[src/rtl/costas_sync_monitor.sv]
// costas_sync_monitor: measures the divider's divclk against ref_tick and pulses sync low to realign it.
module costas_sync_monitor #(
  parameter int EXP_PERIOD   = 1001,
  parameter int PHASE_TARGET = 3,
  parameter int PHASE_TOL    = 2,
  parameter int PERIOD_TOL   = 0,
  parameter int LOCK_CNT     = 4,
  parameter int SYNC_LEN     = 2,
  parameter int HOLDOFF      = 2048
) (
  input  logic        clockin,
  input  logic        resetn,
  input  logic        enable,
  input  logic        divclk,
  input  logic        ref_tick,
  output logic        sync,
  output logic        locked,
  output logic        meas_valid,
  output logic [31:0] period,
  output logic [31:0] high_time,
  output logic [31:0] phase_err
);
  localparam int CW = $clog2(HOLDOFF + SYNC_LEN + 1);
  localparam int GW = $clog2(LOCK_CNT + 1);
  typedef enum logic [2:0] {IDLE, ACQUIRE, TRACK, RESYNC, HOLD_OFF} state_t;
  state_t state, nxt;
  logic s1, s2, s3, armed, rise, fall, busy, seen, tol, tick_ok;
  logic [31:0] rise_cnt, hi_cnt, err_abs, per_abs;
  logic signed [31:0] raw, err, pdiff;
  logic [CW-1:0] cnt;
  logic [GW-1:0] good, good_nxt;
  assign rise = s2 & ~s3;
  assign fall = ~s2 & s3;
  assign busy = state == RESYNC || state == HOLD_OFF;
  assign seen = armed | rise;
  // phase is folded into (-period/2, period/2] so early ticks read as negative error
  assign raw = (rise ? 32'sd0 : $signed(rise_cnt)) - PHASE_TARGET;
  assign err = raw > $signed({1'b0, period[31:1]}) ? raw - $signed(period) : raw;
  assign err_abs = err[31] ? -err : err;
  assign pdiff = $signed(period) - EXP_PERIOD;
  assign per_abs = pdiff[31] ? -pdiff : pdiff;
  // a zero period means nothing measured yet, so only phase can be judged
  assign tol = err_abs <= 32'(PHASE_TOL) && (period == 32'd0 || per_abs <= 32'(PERIOD_TOL));
  assign tick_ok = seen & tol;
  always_comb begin
    nxt = state;
    good_nxt = good;
    case (state)
      IDLE: nxt = rise ? ACQUIRE : IDLE;
      ACQUIRE: if (ref_tick) begin
        good_nxt = good + 1'b1;
        nxt = !tick_ok ? RESYNC : good_nxt == GW'(LOCK_CNT) ? TRACK : ACQUIRE;
      end
      TRACK: nxt = ref_tick && !tick_ok ? RESYNC : TRACK;
      RESYNC: begin
        good_nxt = '0;
        nxt = cnt == CW'(SYNC_LEN - 1) ? HOLD_OFF : RESYNC;
      end
      HOLD_OFF: nxt = cnt == CW'(HOLDOFF - 1) ? ACQUIRE : HOLD_OFF;
      default: nxt = IDLE;
    endcase
    if (!enable) begin
      nxt = IDLE;
      good_nxt = '0;
    end
  end
  always_ff @(posedge clockin or negedge resetn)
    if (!resetn) begin
      s1 <= 1'b0;
      s2 <= 1'b0;
      s3 <= 1'b0;
      state <= IDLE;
      good <= '0;
      cnt <= '0;
      sync <= 1'b1;
      locked <= 1'b0;
      rise_cnt <= '0;
      hi_cnt <= '0;
      armed <= 1'b0;
      meas_valid <= 1'b0;
      period <= '0;
      high_time <= '0;
      phase_err <= '0;
    end else begin
      s1 <= divclk;
      s2 <= s1;
      s3 <= s2;
      state <= nxt;
      good <= good_nxt;
      cnt <= nxt != state ? '0 : cnt + 1'b1;
      sync <= nxt != RESYNC;
      locked <= nxt == TRACK;
      rise_cnt <= rise ? 32'd1 : &rise_cnt ? rise_cnt : rise_cnt + 1'b1;
      hi_cnt <= fall ? '0 : s2 ? hi_cnt + 1'b1 : hi_cnt;
      armed <= busy ? 1'b0 : armed | rise;
      meas_valid <= rise & armed & ~busy;
      if (rise && armed && !busy) period <= rise_cnt;
      if (fall && !busy) high_time <= hi_cnt;
      if (ref_tick && !busy) phase_err <= err;
    end
endmodule
[config.mk]
export PLATFORM = ihp-sg13g2
export DESIGN_NAME = costas_sync_monitor
export DESIGN_NICKNAME = d
export VERILOG_FILES = /design/src/rtl/costas_sync_monitor.sv
export SDC_FILE = /design/constraint.sdc
export NUM_CORES = 1
export LEC_CHECK = 0
export BUFFER_PORTS_ARGS = -buffer_cell sg13g2_buf_1
export CORE_AREA = 20 20 292 295
export DETAILED_ROUTE_END_ITERATION = 10
export DIE_AREA = 0 0 312 315
export SLEW_MARGIN = 20
export SYNTH_ARGS = -nofsm -noshare
export SYNTH_HDL_FRONTEND = slang
export SYNTH_SLANG_ARGS = --single-unit
[constraint.sdc]
create_clock -name clockin -period 5.27 [get_ports clockin]
set_clock_uncertainty 0.2 [all_clocks]
set_input_delay 1.054 -clock clockin [delete_from_list [all_inputs] [get_ports clockin]]
set_output_delay 1.054 -clock clockin [all_outputs]
set_load 0.02 [all_outputs]
==> After elaboration in Yosys (flattened, before gate mapping) <==
Index checks and enable logic that the tools add are counted.
{ "totals": {"regBits": 185, "input_bits": 5, "output_inout_bits": 99, "word_cells": 86} }
{ "classes": {"addsub": 9, "order_cmp": 3, "eq_ne": 13, "n_mux": 22, "bitwise_logic": 9, "n_reduce_logical": 15} }
{ "ops": {"columns": ["operator", "count"], "rows": [
  ["32-bit 2-to-1 mux", 8],
  ["32-bit by 1-bit adder with 32-bit output, second input constant", 2],
  ["32-bit negation", 2],
  ["32-bit greater-than comparator", 1],
  ["32-bit by 1-bit <= comparator with 1-bit output, second input constant", 1],
  ["32-bit by 2-bit <= comparator with 1-bit output, second input constant", 1],
  ["32-bit zero test", 1],
  ["32-bit AND reduction", 1],
  ["32-bit by 11-bit subtractor with 32-bit output, second input constant", 1],
  ["32-bit by 3-bit subtractor with 32-bit output, second input constant", 1],
  ["32-bit subtractor", 1],
  ["3-bit 2-to-1 mux", 6],
  ["3-bit case mux with 5 select lines", 1],
  ["12-bit by 1-bit adder with 12-bit output, second input constant", 1],
  ["12-bit by 1-bit equality test with 1-bit output, second input constant", 1],
  ["12-bit by 11-bit equality test with 1-bit output, second input constant", 1],
  ["12-bit 2-to-1 mux", 1],
  ["3-bit by 2-bit equality test with 1-bit output, second input constant", 3],
  ["3-bit equality test, second input constant", 2],
  ["1-bit logical AND", 6],
  ["3-bit case mux with 2 select lines", 1],
  ["1-bit AND", 5],
  ["2-bit 2-to-1 mux", 2],
  ["3-bit by 1-bit adder with 3-bit output, second input constant", 1],
  ["other kinds (14)", 20]
]} }

==> Depth between registers and ports, before layout <==
Gate-level depths: netlist (run 1).
{ "logic_depth": {"ltp_word": 18, "depth_mapped": 33, "depth_no_buf": 21} }

==> Worst setup path before layout (run 1) <==
OpenSTA, ideal clock, no wires.
{ "synth_path": {"path_kind": "register -> register", "start": "reg rise_cnt[9]", "end": "reg cnt[10]", "setup_ns": 0.135, "arrival_ns": 3.697, "required_ns": 4.935, "slack_ns": 1.239, "stages_incl_launch_ff": 32, "path_buffers": 10, "period_less_slack_ns": 4.031, "cell_sequence": "dfrbpq_1 buf_8 nor4_2 buf_4 and2_1 buf_8 nand4_1 buf_4 xnor2_1 nand3_1 a22oi_1 buf_4 a221oi_1 buf_4 a21o_2 buf_4 nand4_1 and4_1 buf_4 or4_1 buf_2 nand2_2 a221oi_1 nand3b_1 nor4_1 mux2_1 a21o_1 or4_2 nand3_1 o21ai_1 buf_8 nor4_2"} }
{ "synth_between": {"elab_chain_cells": 16, "word_cells_on_any_way": 19, "cone_classes": "add/sub: 3; order compare: 2; eq/ne: 1; mux: 9; bitwise: 1; reduce/logical: 3"} }
{ "synth_lines": {"columns": ["item", "line_no", "source"], "rows": [
  ["start, declared", "28", "logic [31:0] rise_cnt, hi_cnt, err_abs, per_abs;"],
  ["start signal, assigned", "93", "rise_cnt <= rise ? 32'd1 : &rise_cnt ? rise_cnt : rise_cnt + 1'b1;"],
  ["32-bit 2-to-1 mux (*)", "37", "assign raw = (rise ? 32'sd0 : $signed(rise_cnt)) - PHASE_TARGET;"],
  ["32-bit by 3-bit subtractor with 32-bit output (*)", "37", null],
  ["32-bit subtractor or 32-bit greater-than comparator (tied branches)", "38", "assign err = raw > $signed({1'b0, period[31:1]}) ? raw - $signed(period) : raw;"],
  ["32-bit 2-to-1 mux (*)", "38", null],
  ["32-bit negation", "39", "assign err_abs = err[31] ? -err : err;"],
  ["32-bit 2-to-1 mux (*)", "39", null],
  ["32-bit by 2-bit <= comparator with 1-bit output (*)", "43", "assign tol = err_abs <= 32'(PHASE_TOL) && (period == 32'd0 || per_abs <= 32'(PERIOD_TOL));"],
  ["1-bit logical AND (*)", "43", null],
  ["1-bit AND (*)", "44", "assign tick_ok = seen & tol;"],
  ["1-bit zero test", "54", "TRACK: nxt = ref_tick && !tick_ok ? RESYNC : TRACK;"],
  ["1-bit logical AND", "54", null],
  ["1-bit 2-to-1 mux", "54", null],
  ["3-bit case mux with 5 select lines (*)", "48", "case (state)"],
  ["3-bit 2-to-1 mux (*)", "62", "if (!enable) begin"],
  ["3-bit inequality test (*)", "90", "cnt <= nxt != state ? '0 : cnt + 1'b1;"],
  ["12-bit 2-to-1 mux (*)", "90", null],
  ["end signal, assigned", "90", null],
  ["end, declared", "30", "logic [CW-1:0] cnt;"]
]} }
Mark *: on every way between the ends. The rest lies on a longest branch, timed or not.
A chain may end at the register's enable or synchronous reset.

==> Worst setup path after layout (run 1) <==
{ "layout_path": {"start": "reg rise_cnt[10]", "end": "reg cnt[6]"} }
The elaborated chain is that of the path after synthesis.

==> results of run 1 <==
[cells in the mapped netlist, types with 66 or more instances]
cell / count / area, sq um
nand2_1: 236 / 1710
o21ai_1: 225 / 2040
nor2_1: 198 / 1440
buf_1: 192 / 1390
dfrbpq_1: 185 / 9060
nand3_1: 160 / 1450
a21oi_1: 107 / 971
nand4_1: 102 / 1110
xnor2_1: 98 / 1420
inv_1: 88 / 479
mux2_1: 70 / 1270
buf_2: 66 / 599
[worst min-delay path by stage]
stage,depth (start not counted),startpoint,slack (ns),to
after detailed placement,0,s1,-0.004,s2
after CTS,0,s1,0.03,s2
after floorplan,0,s1,-0.02,s2
final,0,s1,0.005,s2
after global routing,0,s1,0.02,s2
after global placement,0,s1,-0.002,s2
[registers in the layout, indices dropped and copies added (netlist names), 3 cells and up]
name / flops
phase_err: 32
cnt: 12
hi_cnt: 32
state: 3
good: 3
rise_cnt: 32
high_time: 32
period: 32
[worst max-delay path: stages (launching register included)]
cell      delay [ns]
dfrbpq_1        0.23
nor4_2          0.24
buf_1           0.15
nand3_1         0.15
nor4_2          0.20
mux2_1          0.26
xnor2_1         0.15
nor4_2          0.19
and3_1          0.16
nand4_1         0.16
a22oi_1         0.15
buf_4           0.16
buf_1           0.14
buf_1           0.18
nand3_1         0.15
a22oi_1         0.16
nand3_1         0.12
nor4_2          0.19
and4_1          0.27
nand3_1         0.10
mux2_1          0.13
a21o_1          0.18
nor3_2          0.11
o21ai_1         0.13
a21o_1          0.23
buf_1           0.19
nor4_2          0.16
[through the flow]
step	setup slack [ns]	hold WS, ns
2_1_floorplan	1.24	-0.0164
3_3_place_gp	0.176	-0.00162
3_5_place_dp	0.125	-0.00426
4_1_cts	0.0897	0.0280
5_1_grt	-0.0455	0.0176
6_report	0.257	0.00520
[final cells by class]
| class | count | area, sq um | share of cell area [%] |
|---|---|---|---|
| clock inverters | 7 | 38.1 | 0.120 |
| inverters | 91 | 508 | 1.60 |
| flip-flops and latches | 185 | 9060 | 28.5 |
| clock buffers | 49 | 1500 | 4.74 |
| repair buffers | 377 | 2800 | 8.81 |
| multi-input cells | 1729 | 17800 | 56.2 |
[power breakdown]
group / internal (uW) / switching, uW / total, uW
combinational: 998 / 1810 / 2810
sequential: 2130 / 83.8 / 2220
clock: 906 / 479 / 1390
total: 4040 / 2370 / 6410
[kinds of logic after synthesis]
kind of cell | count (synthesis)
buf+inv | 428
compound gates | 482
xor+xnor | 114
mux | 71
flops | 185
simple gates | 1062
[repair_timing]
item                       in CTS  in global routing
setup endpoints to repair       0                 16
setup buffers                   0                 37
hold endpoints to repair        0                  0
resized for setup               0                 15
hold buffers                    0                  0
[cells in the final DEF (no fill, tap or decap), types with 5 or more instances in the layout]
cell      netlist  final
or4_1          11     11
a21o_1         36     36
nand3b_1       16     16
nor4_1         43     40
buf_8          27     33
a221oi_1       57     57
buf_1         192    358
nand2_1       236    235
and2_1         55     55
and3_1         24     23
a22oi_1        47     47
xnor2_1        98     98
nand4_1       102    102
or3_1          14     14
nor3_2         13     13
xor2_1         16     16
buf_2          66     14
a21oi_2         9     11
buf_4          51      5
nor2b_1        10      9
buf_16          1     16
nand2b_1       41     40
or2_1          22     21
a21oi_1       107    105
nand3_1       160    160
dfrbpq_1      185    185
nor3_1         62     62
o21ai_1       225    225
nor4_2         21     24
mux2_1         70     70
and4_1         23     22
inv_1          88     95
nor2_1        198    198
[routing by layer]
metal	track usage, %	vias up
Metal3	14.3	955
Metal4	0.494	13
Metal1	-	8470
Metal5	0	-
Metal2	25.4	8091
==> results.md, run 1 <==
* Primary FF master, synth: dfrbpq_1
* Peak supply drop at 2860 uV
* CP endpoint: cnt[6]
* DRC at 0
* Number of maximum-capacitance violations at 0
* Placer Congestion at 0.531
* Syn Nets at 2347
* Routed Antenna Nets at 0
* Antenna violations before repair at 0
* Minimum clock period at 5.01 ns
* Slew of the pin with the lowest slew margin at 0.599 ns
* Clk sinks at 185
* Pins over their fanout limit at 1
* Worst flop-to-flop path endpoint: cnt[6]
* Layout fillers at 4664
* Pleak at 2.76 uW
* First-pass GRT wire length at 114 mm
* WL/cell at 30.4 um
* DRT iter0 DRCs at 1352
* Ratio of cells with drive above 1 in the final layout at 5.66%
* Distinct cell type count after synthesis at 42
* Post-Place Cells at 2345
* CP Class: reg -> reg
* DR WL Metal4 at 5.91 mm
* XOR/XNOR Fraction of Synth Area at 5.38%
* TritonCTS clock tree: built
* Endpoint class of the critical path: flop
* Largest net degree at the start of global routing at 17
* Final-report max-slew violation count at 0
* Worst EP required at 5.31 ns
* Largest family of logic cells by synthesized area: simple AND/OR/NAND/NOR gates
* Die Ht at 315 um
* Area Overhead vs Synth at 3.20%
* Post-route cell area at 31800 sq um
* Rows at 72
* Tcrit/Tclk final at 95.1%
* Die area at 98300 sq um
* Number of buffers created by CTS at 49
* Failing checks: max-fanout violations
* CTS Buffer Depth at 3
* Reg2Reg Depth at 26
* Via count at 17500
* I/O Pins at 104
* Post-synthesis simple-gate area fraction at 32.1%
* Port Buf Inserts at 103
* FF+latch count, synth at 185
* Starting Density at 41.6%
* Arrival @ worst endpoint at 5.05 ns
* Non-filler cells in the finished layout at 2438
* Via density at 7.19
* Multiplexer area fraction after synthesis at 4.19%
* Tap cell count at 0
* Vias in the first global route at 16200
* Clk root buf: buf_8
* Synth Instances at 2342
* Avg Cell Area, Syn at 13.1 sq um
* Power per Cell Area at 202 nW/um^2
* Final core utilization at 42.9%
* Reg-to-reg setup timing slack at 0.26 ns
* CP Launch Type: flop
* Total Routing Usage GR at 9.73%
* Pre-antenna DRT Iters at 5
* Worst flop-to-flop path startpoint: rise_cnt[10]
* Final nets at 2438
* Final hold violation count at 0
* Crit path launch: rise_cnt[10]
* Metal2 Wirelength at 37.0 mm
* Slew HR at 76.1%
* Final TNS setup at 0 ns
* Overall power at 6410 uW
* Netlist Area Pre-Place at 30800 sq um
* Post-synthesis compound-gate area fraction at 16.1%
* Yosys warns at 1
* Core area at 73900 sq um
* Final Setup Violations at 0
* GRT Residual Overflow at 0
* CTS H-tree depth at 5
* Die width at 312 um
* Metal3 wire len at 31.1 mm
* DP HPWL at 59.7 mm
* Crit path max fanout at 8
* Status: finished, violations left
* DP Area at 29800 sq um
* Register area share after synthesis at 29.5%
* HP Class: reg -> reg
* ANT cells at 0
* Clk Latency, worst-skew pair at 0.39 ns
* Clk pin slew, worst setup/hold paths at 0.03 ns
* Achievable Freq at 199 MHz
* DRT Wirelength at 74.1 mm
* Highest metal used: Metal5
Power figures use the tool's default switching activity.
==> run 2, diff against run 1 <==
--- a/config.mk
+++ b/config.mk
@@ -6,9 +6,9 @@
 export NUM_CORES = 1
 export LEC_CHECK = 0
 export BUFFER_PORTS_ARGS = -buffer_cell sg13g2_buf_1
-export CORE_AREA = 20 20 292 295
+export CORE_AREA = 20 20 286 289
 export DETAILED_ROUTE_END_ITERATION = 10
-export DIE_AREA = 0 0 312 315
+export DIE_AREA = 0 0 306 309
 export SLEW_MARGIN = 20
 export SYNTH_ARGS = -nofsm -noshare
 export SYNTH_HDL_FRONTEND = slang
==> results.md, run 2 (synthesis results as in run 1) <==
* Pleak at 2.55 uW
* Ratio of cells with drive above 1 in the final layout at 5.38%
* GR Layer Usage Metal4 at 0.657%
* Vias in the first global route at 16500
* Grt Metal3 use at 15.1%
* Slew HR at 73.0%
* ANT cells at 0
* Antenna violations before repair at 0
* Minimum clock period at 4.92 ns
* Rows at 70
* CP Buf/Inv Count at 2
* Largest net degree at the start of global routing at 17
* Metal2 Resource Use GR at 25.6%
* Peak supply drop at 5640 uV
* Clk sinks at 185
* Clk root buf: buf_8
* GRT Residual Overflow at 0
* Final hold violation count at 0
* Clock network fraction of total power at 21.5%
* Total Routing Usage GR at 10.1%
* CTS Buffer Depth at 3
* Die width at 306 um
* DRT Wirelength at 73.7 mm
* Internal power at 4000 uW
* Reg-to-reg setup timing slack at 0.35 ns
* Combinational Power Share at 43.6%
* Seq pwr share at 34.9%
* Final-report max-slew violation count at 0
* Critical path's slowest cell: nor4_2
* Die Ht at 309 um
* CP max stage delay at 0.33 ns
* Final TNS setup at 0 ns
* CTS H-tree depth at 5
* Endpoint class of the critical path: flop
* Achievable Freq at 203 MHz
* Status: finished, violations left
* Crit path max fanout at 8
* First-pass GRT wire length at 113 mm
* TritonCTS clock tree: built
* Failing checks: max-fanout violations
* Final Setup Violations at 0
* Final nets at 2415
* DRT iter0 DRCs at 1532
* WL/cell at 30.5 um
* Slew of the pin with the lowest slew margin at 0.677 ns
* Layout fillers at 4327
* Tap cell count at 0
* Starting Density at 43.8%
* GR peak layer: Metal2
* Delay-heaviest family, CP: simple AND/OR/NAND/NOR gates
* Most common cell after layout, fill and taps aside: buf_1
* Most frequent cells in the layout: 337 x buf_1, 236 x nand2_1, 225 x o21ai_1, 196 x nor2_1, 185 x dfrbpq_1
* Core area at 70200 sq um
* Switching power at 2350 uW
* CP Class: reg -> reg
* HP Class: reg -> reg
* Number of buffers created by CTS at 49
* Clk pin slew, worst setup/hold paths at 0.03 ns
* Die area at 94600 sq um
* Routed Antenna Nets at 0
* DRC at 0
* Pins over their fanout limit at 1
* Via density at 7.20
* I/O Pins at 104
* Port Buf Inserts at 103
* Placer Congestion at 0.559
* Clk Latency, worst-skew pair at 0.39 ns
* Worst path cell trace: a21o_1, buf_1, nor3_2, a21oi_2, o21ai_1, nand4_1, a221oi_1, a21oi_2, o21ai_1, nand4_1, and4_1, or4_1, nand2_2, a221oi_1, nand3b_1, nor4_2, mux2_1, a21o_1, or4_2, nand3_1, o21ai_1, buf_2, nor4_2
* Tcrit/Tclk final at 93.4%
* Hold Slack at 0.0777 ns
* Power per Cell Area at 201 nW/um^2
* Most Frequent Cell on Critical Path: o21ai_1
* Unrepaired setup endpoints after global routing: no
* Arrival @ worst endpoint at 4.96 ns
* Net Sw Frac at 37.0%
* Via count at 17400
* Worst EP required at 5.31 ns
* Number of maximum-capacitance violations at 0
* Area Overhead vs Synth at 2.65%
* Pre-antenna DRT Iters at 4
* DP HPWL at 59.7 mm
* CP Launch Type: flop
==> run 2: cell types whose count changed in the layout (fill, tap and decap cells not counted), moves of 2 or more <==
cell / change
nor3_1: -2
nor2_2: +2
a21oi_1: +2
a21oi_2: -2
buf_2: -3
buf_1: -21
nor3_2: +2
nor2_1: -2
==> run 2: power by group through the flow <==
stage / Sequential [uW] / Clock, uW / Combinational, uW
after floorplan: 2270 / 0 / 2200
after global placement: 2230 / 0 / 2640
after detailed placement: 2240 / 0 / 2670
after CTS: 2220 / 1380 / 2680
after global routing: 2230 / 1440 / 3020
final: 2220 / 1360 / 2770
==> run 2: worst register-to-register path: cells and delay by family (launching register included) <==
family | cells | stage delay, ns
simple gates | 11 | 2.16
buf+inv | 2 | 0.39
compound gates | 9 | 1.57
flops | 1 | 0.23
mux | 1 | 0.24
==> run 2: metal layers <==
metal   routed length (um)  share of wire (%)
Metal5                 188               0.26
Metal4                5620                7.6
Metal3               31300                 42
Metal2               36600                 50
==> run 2: worst paths after layout <==
kind,startpoint,to,depth (start not counted)
worst max register to register,rise_cnt[2],cnt[5],23
worst min register to register,high_time[21],high_time[21],2
worst min-delay path,high_time[21],high_time[21],2
worst max-delay path,rise_cnt[2],cnt[5],23
max in group asynchronous,resetn,rise_cnt[1],5
min in group asynchronous,resetn,phase_err[24],1
==> run 2: stage by stage <==
stage	power, uW	std cells	worst slack (ns)	instance area [sq um]	utilization [%]
floorplan	4470	2342	1.24	30800	-
global placement	4880	2337	0.185	29800	42.4
detailed placement	4910	2337	0.121	29800	42.4
CTS	6280	2394	0.0650	31400	44.6
global route	6690	2415	0.0143	31600	45.0
finish	6340	2415	0.349	31600	45.0
==> run 2: cell type report <==
cell class                      count  area, sq um  share of cell area (%)
Timing Repair Buffer              354         2640                    8.37
Clock inverter                      7         38.1                   0.121
Inverter                           91          508                    1.61
Sequential cell                   185         9060                    28.7
Multi-Input combinational cell   1729        17800                    56.4
Clock buffer                       49         1500                    4.76
==> run 2: timing repair <==
item | 4_1_cts | 5_1_grt
endpoints found under the hold margin | 1 | 0
gates resized for setup | 0 | 8
hold buffers | 1 | 0
setup endpoints to repair | 0 | 13
setup buffers | 0 | 21
==> run 3, diff against run 2 <==
--- a/config.mk
+++ b/config.mk
@@ -6,10 +6,10 @@
 export NUM_CORES = 1
 export LEC_CHECK = 0
 export BUFFER_PORTS_ARGS = -buffer_cell sg13g2_buf_1
-export CORE_AREA = 20 20 286 289
+export CORE_AREA = 20 20 300 275
 export DETAILED_ROUTE_END_ITERATION = 10
-export DIE_AREA = 0 0 306 309
-export SLEW_MARGIN = 20
+export DIE_AREA = 0 0 320 295
+export SLEW_MARGIN = 40
 export SYNTH_ARGS = -nofsm -noshare
 export SYNTH_HDL_FRONTEND = slang
 export SYNTH_SLANG_ARGS = --single-unit
==> results.md, run 3 (synthesis results as in run 1) <==
* Tap cell count at 0
* Core area at 69800 sq um
* Endpoint class of the critical path: flop
* Die Ht at 295 um
* Clk pin slew, worst setup/hold paths at 0.03 ns
* CP Buf/Inv Count at 10
* Port Buf Inserts at 103
* Number of buffers created by CTS at 49
* GRT Residual Overflow at 0
* Antenna violations before repair at 0
* Failing checks: max-fanout violations
* HP Class: reg -> reg
* Area Overhead vs Synth at 5.31%
* Final nets at 2432
* DP Area at 29900 sq um
* Clk Latency, worst-skew pair at 0.30 ns
* CP Launch Type: flop
* I/O Pins at 104
* Achievable Freq at 201 MHz
* DRT iter0 DRCs at 1519
* CP max stage delay at 0.29 ns
* Worst EP required at 5.22 ns
* Starting Density at 44.1%
* Tcrit/Tclk final at 94.4%
* Minimum clock period at 4.97 ns
* Slew HR at 79.2%
* Place WS at 0.224 ns
* Placer Congestion at 0.549
* Pleak at 2.51 uW
* Pre-antenna DRT Iters at 5
* DRT Wirelength at 73.4 mm
* TritonCTS clock tree: built
* Rows at 66
* Die width at 320 um
* CTS Buffer Depth at 3
* Post-route cell area at 32400 sq um
* DRC at 0
* Via density at 7.14
* Status: finished, violations left
* Hold Slack at 0.0782 ns
* CP Class: reg -> reg
* Setup WS post-layout at 0.296 ns
* Delay-heaviest family, CP: simple AND/OR/NAND/NOR gates
* Final Setup Violations at 0
* Most Frequent Cell on Critical Path: buf_1
* Via count at 17400
* Clk root buf: buf_16
* Power per Cell Area at 214 nW/um^2
* Final-report max-slew violation count at 0
* Crit path max fanout at 8
* Vias in the first global route at 16500
* Final hold violation count at 0
* Pins over their fanout limit at 1
* Overall power at 6940 uW
* Die area at 94400 sq um
* Arrival @ worst endpoint at 4.92 ns
* CTS H-tree depth at 5
* Most common cell after layout, fill and taps aside: buf_1
* DP HPWL at 58.2 mm
* First-pass GRT wire length at 113 mm
* Clk sinks at 185
* Most frequent cells in the layout: 349 x buf_1, 234 x nand2_1, 225 x o21ai_1, 197 x nor2_1, 185 x dfrbpq_1
* ANT cells at 0
* Final TNS setup at 0 ns
* Slew of the pin with the lowest slew margin at 0.521 ns
* Peak supply drop at 4230 uV
* WL/cell at 30.2 um
* Routed Antenna Nets at 0
* Critical path's slowest cell: nor4_2
* Number of maximum-capacitance violations at 0
* Ratio of cells with drive above 1 in the final layout at 5.59%
* Largest net degree at the start of global routing at 17
* Total Routing Usage GR at 10.0%
-- run 3: cell types whose count changed in the layout (fill, tap and decap cells not counted), sizes merged --
cell and change:
buf +17
-- run 3: power breakdown --
| part | switching (uW) | internal (uW) |
|---|---|---|
| Sequential | 89.5 | 2140 |
| Clock | 566 | 1350 |
| Combinational | 1800 | 996 |
| Total | 2460 | 4480 |
-- run 3: layout make-up --
class / count / area (sq um)
fill: 4204 / 37400
multi-input combinational: 1729 / 17800
sequential: 185 / 9060
timing repair buffer: 371 / 2760
clock buffer: 49 / 2220
inverter: 91 / 508
clock inverter: 7 / 38.1
-- run 3: timing repair --
action,in CTS,in global routing
resized for setup,0,11
hold buffers,1,0
setup buffers,0,26
endpoints found under the setup margin,0,12
hold endpoints to repair,1,0
-- run 3: path summary, 6_finish.rpt --
path,cells past startpoint,slack (ns),to,start
max reg2reg,31,0.30,cnt[1],rise_cnt[9]
max,31,0.30,cnt[1],rise_cnt[9]
min in group asynchronous,1,0.90,phase_err[18],resetn
max in group asynchronous,5,2.93,hi_cnt[23],resetn
min,2,0.08,phase_err[4],phase_err[4]
min reg2reg,2,0.08,phase_err[4],phase_err[4]
-- run 3: worst reg2reg max path: cells and delay by family, from the launching register on --
kind,cells,stage delay (ns)
AO/OA/AOI/OAI,6,0.90
buffers and inverters,10,1.29
flip-flops,1,0.24
multiplexers,1,0.14
AND/OR/NAND/NOR,14,2.07
-- run 3: per-stage QoR --
step           cells  utilization [%]
3_5_place_dp    2349             42.8
2_1_floorplan   2342                -
3_3_place_gp    2348             42.8
4_1_cts         2406             46.1
6_report        2432             46.4
5_1_grt         2432             46.4
-- run 3: metal layers --
| layer | vias up | wire length, um | part of all wire, % | track usage (%) |
|---|---|---|---|---|
| Metal5 | - | 113 | 0.15 | 0 |
| Metal4 | 18 | 4300 | 5.8 | 0.257 |
| Metal1 | 8432 | - | - | - |
| Metal2 | 8107 | 35000 | 48 | 24.2 |
| Metal3 | 819 | 34000 | 46 | 16.5 |
